## src/rtl/sot_alignment_monitor_if.sv

```systemverilog
// ----------------------------------------------------------------------------
// sot_alignment_monitor_if
// Purpose : groups the frame-aligner side and status signals of the SOT
//           alignment monitor into one bundle.
// Signals : enable, sot_is_aligned, sot_unstable, timeout_i, cnt_reset,
//           sbits_i          -> driven toward the monitor
//           sbits_o, realign_req, state_o, locked_o, fail_o, retry_cnt_o,
//           unstable_cnt_o   -> driven by the monitor
// Modports: slave  = monitor view, master = driver/consumer view.
// ----------------------------------------------------------------------------
interface sot_alignment_monitor_if #(
   parameter int MXSBITS = 64
);
   logic               enable;
   logic               sot_is_aligned;
   logic               sot_unstable;
   logic [15:0]        timeout_i;
   logic               cnt_reset;
   logic [MXSBITS-1:0] sbits_i;
   logic [MXSBITS-1:0] sbits_o;
   logic               realign_req;
   logic [2:0]         state_o;
   logic               locked_o;
   logic               fail_o;
   logic [3:0]         retry_cnt_o;
   logic [7:0]         unstable_cnt_o;

   modport slave (
      input  enable, sot_is_aligned, sot_unstable, timeout_i, cnt_reset, sbits_i,
      output sbits_o, realign_req, state_o, locked_o, fail_o, retry_cnt_o,
             unstable_cnt_o
   );

   modport master (
      output enable, sot_is_aligned, sot_unstable, timeout_i, cnt_reset, sbits_i,
      input  sbits_o, realign_req, state_o, locked_o, fail_o, retry_cnt_o,
             unstable_cnt_o
   );
endinterface

```

## src/rtl/sot_alignment_monitor.sv

```systemverilog
// ----------------------------------------------------------------------------
// sot_alignment_monitor
// Purpose : supervises a frame aligner. Pulses realign_req, waits for lock
//           with a timeout, retries up to MAX_RETRIES times, forwards S-bits
//           only while locked and counts lock losses.
// Ports   : clock - single rising-edge clock
//           reset - asynchronous active-high reset
//           bus   - sot_alignment_monitor_if.slave (control inputs, S-bits,
//                   realign_req, state/status/counter outputs)
// ----------------------------------------------------------------------------
module sot_alignment_monitor #(
   parameter int RESET_CYCLES = 4,
   parameter int MAX_RETRIES  = 4,
   parameter int MXSBITS      = 64
) (
   input  logic                     clock,
   input  logic                     reset,
   sot_alignment_monitor_if.slave   bus
);

   typedef enum logic [2:0] {
      ST_IDLE      = 3'd0,
      ST_REALIGN   = 3'd1,
      ST_WAIT_LOCK = 3'd2,
      ST_LOCKED    = 3'd3,
      ST_FAILED    = 3'd4
   } state_t;

   localparam logic [3:0] LP_RESET_CYCLES = 4'(RESET_CYCLES);
   localparam logic [3:0] LP_MAX_RETRIES  = 4'(MAX_RETRIES);

   function automatic logic [7:0] sat_inc8(input logic [7:0] v);
      return (v == 8'hFF) ? v : v + 8'd1;
   endfunction

   state_t               r_state;
   logic [3:0]           r_pulse;
   logic [15:0]          r_timer;
   logic [3:0]           r_retry;
   logic [7:0]           r_unstable_cnt;
   logic                 r_realign;
   logic                 r_locked;
   logic                 r_fail;
   logic [MXSBITS-1:0]   r_sbits_p1;

   state_t               w_next;
   logic [3:0]           w_pulse_next;
   logic [15:0]          w_timer_next;
   logic [3:0]           w_retry_next;
   logic [3:0]           w_retry_inc;
   logic                 w_unstable_inc;
   logic                 w_lock_ok;

   assign w_lock_ok   = bus.sot_is_aligned && !bus.sot_unstable;
   assign w_retry_inc = r_retry + 4'd1;

   always_comb begin
      w_next         = r_state;
      w_pulse_next   = r_pulse;
      w_timer_next   = r_timer;
      w_retry_next   = r_retry;
      w_unstable_inc = 1'b0;
      if (!bus.enable) begin
         w_next = ST_IDLE;
      end else begin
         case (r_state)
            ST_IDLE: begin
               w_next       = ST_REALIGN;
               w_pulse_next = LP_RESET_CYCLES;
               w_retry_next = 4'd0;
            end
            ST_REALIGN: begin
               // Counter holds the cycles still to go, including this one.
               if (r_pulse <= 4'd1) begin
                  w_next       = ST_WAIT_LOCK;
                  w_pulse_next = 4'd0;
                  w_timer_next = 16'd0;
               end else begin
                  w_pulse_next = r_pulse - 4'd1;
               end
            end
            ST_WAIT_LOCK: begin
               // Lock is tested first so a lock on the timeout cycle wins.
               if (w_lock_ok) begin
                  w_next       = ST_LOCKED;
                  w_retry_next = 4'd0;
               end else if (r_timer == bus.timeout_i) begin
                  w_retry_next = w_retry_inc;
                  if (w_retry_inc == LP_MAX_RETRIES) begin
                     w_next = ST_FAILED;
                  end else begin
                     w_next       = ST_REALIGN;
                     w_pulse_next = LP_RESET_CYCLES;
                  end
               end else begin
                  w_timer_next = r_timer + 16'd1;
               end
            end
            ST_LOCKED: begin
               if (!w_lock_ok) begin
                  w_unstable_inc = 1'b1;
                  w_next         = ST_REALIGN;
                  w_pulse_next   = LP_RESET_CYCLES;
               end
            end
            ST_FAILED: begin
               w_next = ST_FAILED;
            end
            default: begin
               w_next = ST_IDLE;
            end
         endcase
      end
   end

   // Stage p1: state, counters, registered decodes of the next state and
   // the lock-gated S-bit register.
   always_ff @(posedge clock or posedge reset) begin
      if (reset) begin
         r_state        <= ST_IDLE;
         r_pulse        <= 4'd0;
         r_timer        <= 16'd0;
         r_retry        <= 4'd0;
         r_unstable_cnt <= 8'd0;
         r_realign      <= 1'b0;
         r_locked       <= 1'b0;
         r_fail         <= 1'b0;
         r_sbits_p1     <= '0;
      end else begin
         r_state   <= w_next;
         r_pulse   <= w_pulse_next;
         r_timer   <= w_timer_next;
         r_retry   <= w_retry_next;
         r_realign <= (w_next == ST_REALIGN);
         r_locked  <= (w_next == ST_LOCKED);
         r_fail    <= (w_next == ST_FAILED);
         // A clear wins over a simultaneous increment.
         if (bus.cnt_reset) begin
            r_unstable_cnt <= 8'd0;
         end else if (w_unstable_inc) begin
            r_unstable_cnt <= sat_inc8(r_unstable_cnt);
         end
         r_sbits_p1 <= (r_state == ST_LOCKED) ? bus.sbits_i : '0;
      end
   end

   assign bus.state_o        = r_state;
   assign bus.realign_req    = r_realign;
   assign bus.locked_o       = r_locked;
   assign bus.fail_o         = r_fail;
   assign bus.retry_cnt_o    = r_retry;
   assign bus.unstable_cnt_o = r_unstable_cnt;
   assign bus.sbits_o        = r_sbits_p1;

endmodule

```

## src/flat_wrapper.sv

```systemverilog
// flat-port wrapper written by rule: the top's interface ports become plain ports
module sot_alignment_monitor_flat 
#(
   parameter int RESET_CYCLES = 4,
   parameter int MAX_RETRIES  = 4,
   parameter int MXSBITS      = 64
)
  (clock, reset, bus_enable, bus_sot_is_aligned, bus_sot_unstable, bus_timeout_i, bus_cnt_reset, bus_sbits_i, bus_sbits_o, bus_realign_req, bus_state_o, bus_locked_o, bus_fail_o, bus_retry_cnt_o, bus_unstable_cnt_o);
  sot_alignment_monitor_if #(.MXSBITS(MXSBITS)) bus_i ();
  input  logic clock;
  input  logic reset;
  input wire logic [$bits(bus_i.enable)-1:0] bus_enable;
  input wire logic [$bits(bus_i.sot_is_aligned)-1:0] bus_sot_is_aligned;
  input wire logic [$bits(bus_i.sot_unstable)-1:0] bus_sot_unstable;
  input wire logic [$bits(bus_i.timeout_i)-1:0] bus_timeout_i;
  input wire logic [$bits(bus_i.cnt_reset)-1:0] bus_cnt_reset;
  input wire logic [$bits(bus_i.sbits_i)-1:0] bus_sbits_i;
  output wire logic [$bits(bus_i.sbits_o)-1:0] bus_sbits_o;
  output wire logic [$bits(bus_i.realign_req)-1:0] bus_realign_req;
  output wire logic [$bits(bus_i.state_o)-1:0] bus_state_o;
  output wire logic [$bits(bus_i.locked_o)-1:0] bus_locked_o;
  output wire logic [$bits(bus_i.fail_o)-1:0] bus_fail_o;
  output wire logic [$bits(bus_i.retry_cnt_o)-1:0] bus_retry_cnt_o;
  output wire logic [$bits(bus_i.unstable_cnt_o)-1:0] bus_unstable_cnt_o;
  assign bus_i.enable = bus_enable;
  assign bus_i.sot_is_aligned = bus_sot_is_aligned;
  assign bus_i.sot_unstable = bus_sot_unstable;
  assign bus_i.timeout_i = bus_timeout_i;
  assign bus_i.cnt_reset = bus_cnt_reset;
  assign bus_i.sbits_i = bus_sbits_i;
  assign bus_sbits_o = bus_i.sbits_o;
  assign bus_realign_req = bus_i.realign_req;
  assign bus_state_o = bus_i.state_o;
  assign bus_locked_o = bus_i.locked_o;
  assign bus_fail_o = bus_i.fail_o;
  assign bus_retry_cnt_o = bus_i.retry_cnt_o;
  assign bus_unstable_cnt_o = bus_i.unstable_cnt_o;
  sot_alignment_monitor #(.RESET_CYCLES(RESET_CYCLES), .MAX_RETRIES(MAX_RETRIES), .MXSBITS(MXSBITS)) u_core (.clock(clock), .reset(reset), .bus(bus_i));
endmodule
```

## config.mk

```make
export PLATFORM = asap7
export DESIGN_NAME = sot_alignment_monitor_flat
export DESIGN_NICKNAME = d
export VERILOG_FILES = /design/src/rtl/sot_alignment_monitor_if.sv /design/src/rtl/sot_alignment_monitor.sv /design/src/flat_wrapper.sv
export SDC_FILE = /design/constraint.sdc
export NUM_CORES = 1
export LEC_CHECK = 0
export ABC_CLOCK_PERIOD_IN_PS = 330
export BUFFER_PORTS_ARGS = -buffer_cell BUFx2_ASAP7_75t_R
export CORE_MARGIN = 1
export CORE_UTILIZATION = 53
export CORNER = BC
export CTS_BUF_LIST = BUFx4_ASAP7_75t_R BUFx8_ASAP7_75t_R
export CTS_CLUSTER_SIZE = 28
export DETAILED_ROUTE_END_ITERATION = 7
export HOLD_SLACK_MARGIN = 10.0
export PLACE_DENSITY = 0.85
export SLEW_MARGIN = 20
export SYNTH_ARGS = -nofsm -noshare
export SYNTH_HDL_FRONTEND = slang
export SYNTH_SLANG_ARGS = --single-unit
```

## constraint.sdc

```tcl
# times in ps, capacitances in fF
create_clock -name clock -period 330 [get_ports clock]
set_clock_uncertainty 20 [all_clocks]
set_input_delay 66 -clock clock [delete_from_list [all_inputs] [get_ports clock]]
set_output_delay 66 -clock clock [all_outputs]
set_load 1 [all_outputs]
```

==> results of run 1 <==
[registers in the layout, indices dropped and copies added (netlist names)]
name and count:
u_core.bus.sbits_o 64, u_core.bus.fail_o 1, u_core.bus.locked_o 1, u_core.bus.realign_req 1
u_core.bus.retry_cnt_o 4, u_core.bus.state_o 2, u_core.r_timer 16, u_core.r_pulse 4
u_core.bus.unstable_cnt_o 8
[final timing paths]
| path | from | cells after the start | endpoint | slack (ps) |
|---|---|---|---|---|
| max | u_core.r_timer[2] | 5 | u_core.r_timer[15] | 65 |
| min | bus_sbits_i[14] | 3 | u_core.bus.sbits_o[14] | 16 |
| max reg2reg | u_core.r_timer[2] | 5 | u_core.r_timer[15] | 65 |
| min reg2reg | u_core.r_pulse[3] | 1 | u_core.r_pulse[3] | 26 |
| max in group asynchronous | reset | 3 | u_core.bus.sbits_o[16] | 194 |
| min in group asynchronous | reset | 2 | u_core.bus.sbits_o[37] | 23 |
[where the power goes]
part | switching (mW) | internal [mW] | total (mW) | leakage (nW)
logic | 0.175 | 0.187 | 0.362 | 35.7
clock network | 0.158 | 0.0829 | 0.241 | 1.09
registers | 0.0560 | 0.359 | 0.415 | 10.2
[synthesized netlist by cell type (2+ instances only)]
master and n:
OR2x4 4, INVx2 2, OR3x2 2, AND5x1 2
XNOR2x2 4, OA21x2 9, OR4x1 8, BUFx6f 2
NOR2x1 9, OR3x1 10, NAND2x1 15, INVx1 100
OAI21x1 16, AND3x1 16, DFFASRHQNx1 101, NAND3x1 4
OR2x2 11, OR5x1 3, AO21x1 11, XOR2x1 2
AOI21x1 2, BUFx2 13, AO22x2 9, AND4x1 6
XOR2x2 14, OA211x2 3, AND5x2 2, AO21x2 3
AND2x2 73, OAI22x1 6
[cells in the final DEF, fill, tap and decap left out, drive strengths merged, types with 2 or more instances in the layout]
| cell | count |
|---|---|
| AND4 | 6 |
| OR5 | 3 |
| OAI21 | 16 |
| NAND2 | 15 |
| OR3 | 12 |
| XNOR2 | 4 |
| OA21 | 9 |
| OR4 | 9 |
| AO21 | 14 |
| BUF | 248 |
| DFFASRHQN | 101 |
| INV | 107 |
| AND2 | 74 |
| AND3 | 16 |
| OR2 | 15 |
| OAI22 | 6 |
| NAND3 | 4 |
| TIEHI | 101 |
| XOR2 | 16 |
| NOR3 | 2 |
| NOR2 | 9 |
| AND5 | 4 |
| AO22 | 9 |
| OA211 | 3 |
| AOI21 | 2 |
[layout make-up]
type                            instances  area share, %
Sequential cell                       101           39.9
Multi-Input combinational cell        253           28.4
Timing Repair Buffer                  238           18.3
Clock buffer                           10           1.06
Clock inverter                          5          0.456
Tap cell                               84           2.55
Inverter                              102           4.69
Tie cell                              101           4.60
[stage by stage]
stage	instances	utilization [%]	setup slack [ps]	instance area, um2	total power, mW
floorplan	575	-	58.5	76.2	0.689
global placement	812	68.1	66.2	89.6	0.755
detailed placement	812	68.1	64.9	89.6	0.761
CTS	892	72.8	64.9	95.8	1.01
global route	894	72.9	58.4	96.0	1.05
finish	894	72.9	64.8	96.0	1.02
[worst max-delay path: stages (launching register included)]
cell         delay, ps
DFFASRHQNx1         65
OR5x1               59
OR4x1               44
OR5x1               37
OAI21x1             10
AO22x2              17
[metal layers]
metal	global-route usage, %	vias up	routed length, um
M7	0	-	0
M6	0	0	0
M5	3.36	0	65
M4	4.02	80	263
M3	23.5	539	831
M2	23.9	3017	529
M1	-	2038	-
[cell families after synthesis]
family,count (synthesis),synth area share (%)
AOI/OAI and AO/OA,64,10.7
xor gates and xnor gates,20,4.51
buffers and inverters,120,8.63
DFF,101,53.3
other,1,0.0609
and+or+nand+nor,169,22.8
[timing repair]
item                                    in CTS  in global routing
hold endpoints to repair                    65                  2
gates resized for setup                      0                  0
endpoints found under the setup margin       0                  0
hold buffers                                65                  2
==> impl_metrics.py, run 1 <==
metrics = {
    "routing": {
        "drtPass1Iterations": 4,
        "drtIter0Drc": 153,
        "viasPerCell": 6.35,
        "via_count": 5674,
        "routed_wl_mm": 1.69,
        "routedWlPerCell_um": 1.89,
        "ant_nets": 0,
        "drc": 0,
    },
    "setup_path": {
        "end_kind": "register",
        "setup.worst_path.class": "register to register",
        "worstSetupStartpointType": "register",
        "cp_data_required_time_ps": 348,
        "arrival_ps": 283,
        "cp_max_fo": 8,
    },
    "timing": {
        "hold_slack_ps": 16.3,
        "max_slew_margin_pct": 61.4,
        "slew_viol_final": 0,
        "period_share_pct": 80.4,
        "setup_viol": 0,
        "worstMarginPinSlew_ps": 124,
        "hold_viol_final": 0,
        "setup_tns_ps": 0,
        "rsz0062_at_grt": "false",
        "max_freq_mhz": 3770,
        "period_minus_slack_ps": 265,
    },
    "logic_synthesis": {
        "yosys.area.top_type_share_pct": 53.3,
        "ys_types": 43,
        "syn-mean-instance-area_um2": 0.151,
        "async_reset_ff_share_pct": 100,
        "yosysTopAreaCell": "DFFASRHQNx1",
        "syn_inst": 475,
        "yosys_warnings": 1,
        "synth_area_leaders": "DFFASRHQNx1 (53%), AND2x2 (8.9%), INVx1 (6.1%)",
        "syn_area_um2": 71.8,
        "ys.flop_type": "DFFASRHQNx1",
        "ys_seq_area_share_pct": 53.3,
        "ys_ff_latch": 101,
    },
    "clocking": {
        "clk_latency_ps": 51,
        "cts_buffers": 9,
        "cts-htree-levels": 3,
        "cts-root-buf": "BUFx4",
        "clkTransAtPathRegs_ps": 24,
        "cts.path.max_buffers": 2,
        "cts_setup_buffers": 0,
        "cts_tree": "done",
        "cts_sinks": 101,
    },
    "placed_design": {
        "io_buffers": 167,
        "gp_congestion": 0.565,
        "hpwl_mm": 1.14,
    },
    "global_route": {
        "grt.total_usage_pct": 11.2,
        "grt-ovfl-total": 0,
        "grt_max_degree": 65,
        "grt_pass1_vias": 5220,
        "grt_pass1_wl_mm": 2.59,
    },
    "cells_and_area": {
        "regArea_um2": 38.3,
        "syn_to_final_growth_pct": 33.7,
        "diodes": 0,
        "drive_above_1_share_pct": 48.6,
        "nFillCells": 528,
        "multiInputGateArea_um2": 27.3,
        "finalNetCount": 892,
    },
    "hold_path": {
        "hold_class": "input pin to register",
    },
    "floorplan": {
        "core-area_um2": 132,
        "start_util_pct": 54.5,
        "die_y_um": 13.6,
        "die_x_um": 13.6,
        "die-area_um2": 186,
        "num_rows": 42,
        "ios": 168,
    },
    "pwr": {
        "power.density_nw_per_um2": 10600,
        "p_leak_nw": 47.0,
        "ir_drop_v": 0.00388,
    },
    "run": {
        "cap_viol_max_count": 0,
    },
    "run_status": {
        "status": "finished, final reports clean",
    },
}
(Power assumes the default switching activity.)
==> run 2: changes to the inputs <==
Settings changed: ABC_CLOCK_PERIOD_IN_PS 330 to 265.
Clock period 330 ps to 265 ps, I/O delays scaled along.
==> impl_metrics.py, run 2 (same netlist as run 1, synthesis figures left out) <==
metrics = {
    "setup_path": {
        "startpoint": "u_core.r_timer[10]",
        "setup.worst_path.class": "register to register",
        "cp_max_fo": 10,
        "worstSetupStartpointType": "register",
        "end_kind": "register",
        "arrival_ps": 271,
        "regToRegStartpoint": "u_core.r_timer[10]",
        "cp_data_required_time_ps": 281,
    },
    "routing": {
        "drtPass1Iterations": 4,
        "routed_wl_mm": 1.84,
        "drtIter0Drc": 77,
        "drc": 0,
        "routedWlPerCell_um": 1.89,
        "via_count": 5900,
        "ant_nets": 0,
        "viasPerCell": 6.07,
    },
    "cells_and_area": {
        "fin_cells": 972,
        "mostFrequentLayoutCells": "BUFx2 (301), DFFASRHQNx1 (101), TIEHIx1 (101)",
        "nFillCells": 511,
        "final_common_cell": "BUFx2",
        "largest_reg_flops": 64,
        "diodes": 0,
        "fin_area_um2": 102,
        "syn_to_final_growth_pct": 41.8,
        "drive_above_1_share_pct": 53.2,
        "finalNetCount": 970,
    },
    "timing": {
        "max_freq_mhz": 3920,
        "setup_tns_ps": 0,
        "setup_viol": 0,
        "period_minus_slack_ps": 255,
        "hold_viol_final": 0,
        "rsz0062_at_grt": "false",
        "max_slew_margin_pct": 69.3,
        "worstMarginPinSlew_ps": 98.1,
        "slew_viol_final": 0,
        "period_share_pct": 96.3,
    },
    "pwr": {
        "switchingPower_uw": 493,
        "power_mw": 1.31,
        "p_int_uw": 813,
        "p_leak_nw": 51.3,
        "swShare_pct": 37.8,
        "p_clk_share_pct": 22.6,
        "power.density_nw_per_um2": 12800,
        "combPwrFrac_pct": 39.2,
        "pwr-share-seq_pct": 38.2,
        "ir_drop_v": 0.00501,
    },
    "clocking": {
        "cts-htree-levels": 3,
        "clk_latency_ps": 51,
        "post_cts_resized": 0,
        "cts-root-buf": "BUFx4",
        "cts_hold_buf": 132,
        "clkTransAtPathRegs_ps": 21,
        "cts.path.max_buffers": 2,
        "cts_tree": "done",
        "cts_buffers": 9,
        "cts_sinks": 101,
        "cts_setup_buffers": 0,
    },
    "global_route": {
        "grt_pass1_wl_mm": 2.86,
        "grt.total_usage_pct": 12.3,
        "grt_pass1_vias": 5837,
        "grt_max_degree": 65,
        "grt-ovfl-total": 0,
    },
    "placed_design": {
        "dpl_cell_area_um2": 90.6,
        "hpwl_mm": 1.19,
        "place_inst": 823,
        "io_buffers": 167,
        "gp_congestion": 0.573,
    },
    "floorplan": {
        "ios": 168,
        "start_util_pct": 54.5,
        "die-area_um2": 186,
        "core-area_um2": 132,
        "num_rows": 42,
        "die_x_um": 13.6,
        "die_y_um": 13.6,
    },
    "hold_path": {
        "worstHoldStart": "bus_enable",
        "hold_class": "input pin to register",
    },
    "run_status": {
        "status": "finished, final reports clean",
    },
    "run": {
        "cap_viol_max_count": 0,
    },
}
## run 2: cell type report
cell class,instances,area [um2],share of cell area (%)
clock buffer,10,1.02,1.00
clock inverter,5,0.437,0.430
inverter,102,4.51,4.42
multi-input combinational,253,27.3,26.8
sequential,101,38.3,37.6
tap,84,2.45,2.41
tie,101,4.42,4.34
timing repair buffer,316,23.4,23.0
## run 2: critical path: stages (launching register included)
cell and delay (ps):
DFFASRHQNx1 59, XOR2x2 30, AND4x1 24, AND5x2 31, AO21x2 24, AO21x2 27, AO22x2 23
## run 2: per-layer routing
| metal | global-route usage (%) | routed length (um) |
|---|---|---|
| M7 | 0 | 0 |
| M6 | 0 | 0 |
| M5 | 3.91 | 76 |
| M4 | 4.26 | 282 |
| M3 | 26.5 | 923 |
| M2 | 25.5 | 556 |
## run 2: worst paths after layout
| check | endpoint | slack, ps | depth (start not counted) |
|---|---|---|---|
| max | u_core.r_timer[9] | 10 | 6 |
| max in group asynchronous | u_core.bus.state_o[0] | 135 | 5 |
| min reg2reg | u_core.r_pulse[3] | 26 | 1 |
| min | u_core.bus.fail_o | 12 | 3 |
| min in group asynchronous | u_core.bus.sbits_o[39] | 23 | 4 |
| max reg2reg | u_core.r_timer[9] | 10 | 6 |
## run 2: through the flow
stage          setup WS (ps)  hold WS (ps)  util (%)
2_1_floorplan           6.50          23.4         -
3_3_place_gp            14.1          24.8      68.8
3_5_place_dp            12.3          25.9      68.8
4_1_cts                 13.3          10.8      77.2
5_1_grt                 5.30          10.7      77.3
6_report                9.93          12.4      77.3
## run 2: power by group through the flow
stage	Sequential (mW)	Combinational [mW]	Clock, mW
global route	0.502	0.533	0.313
global placement	0.508	0.452	0
floorplan	0.497	0.361	0
finish	0.499	0.512	0.296
detailed placement	0.509	0.458	0
CTS	0.497	0.503	0.298
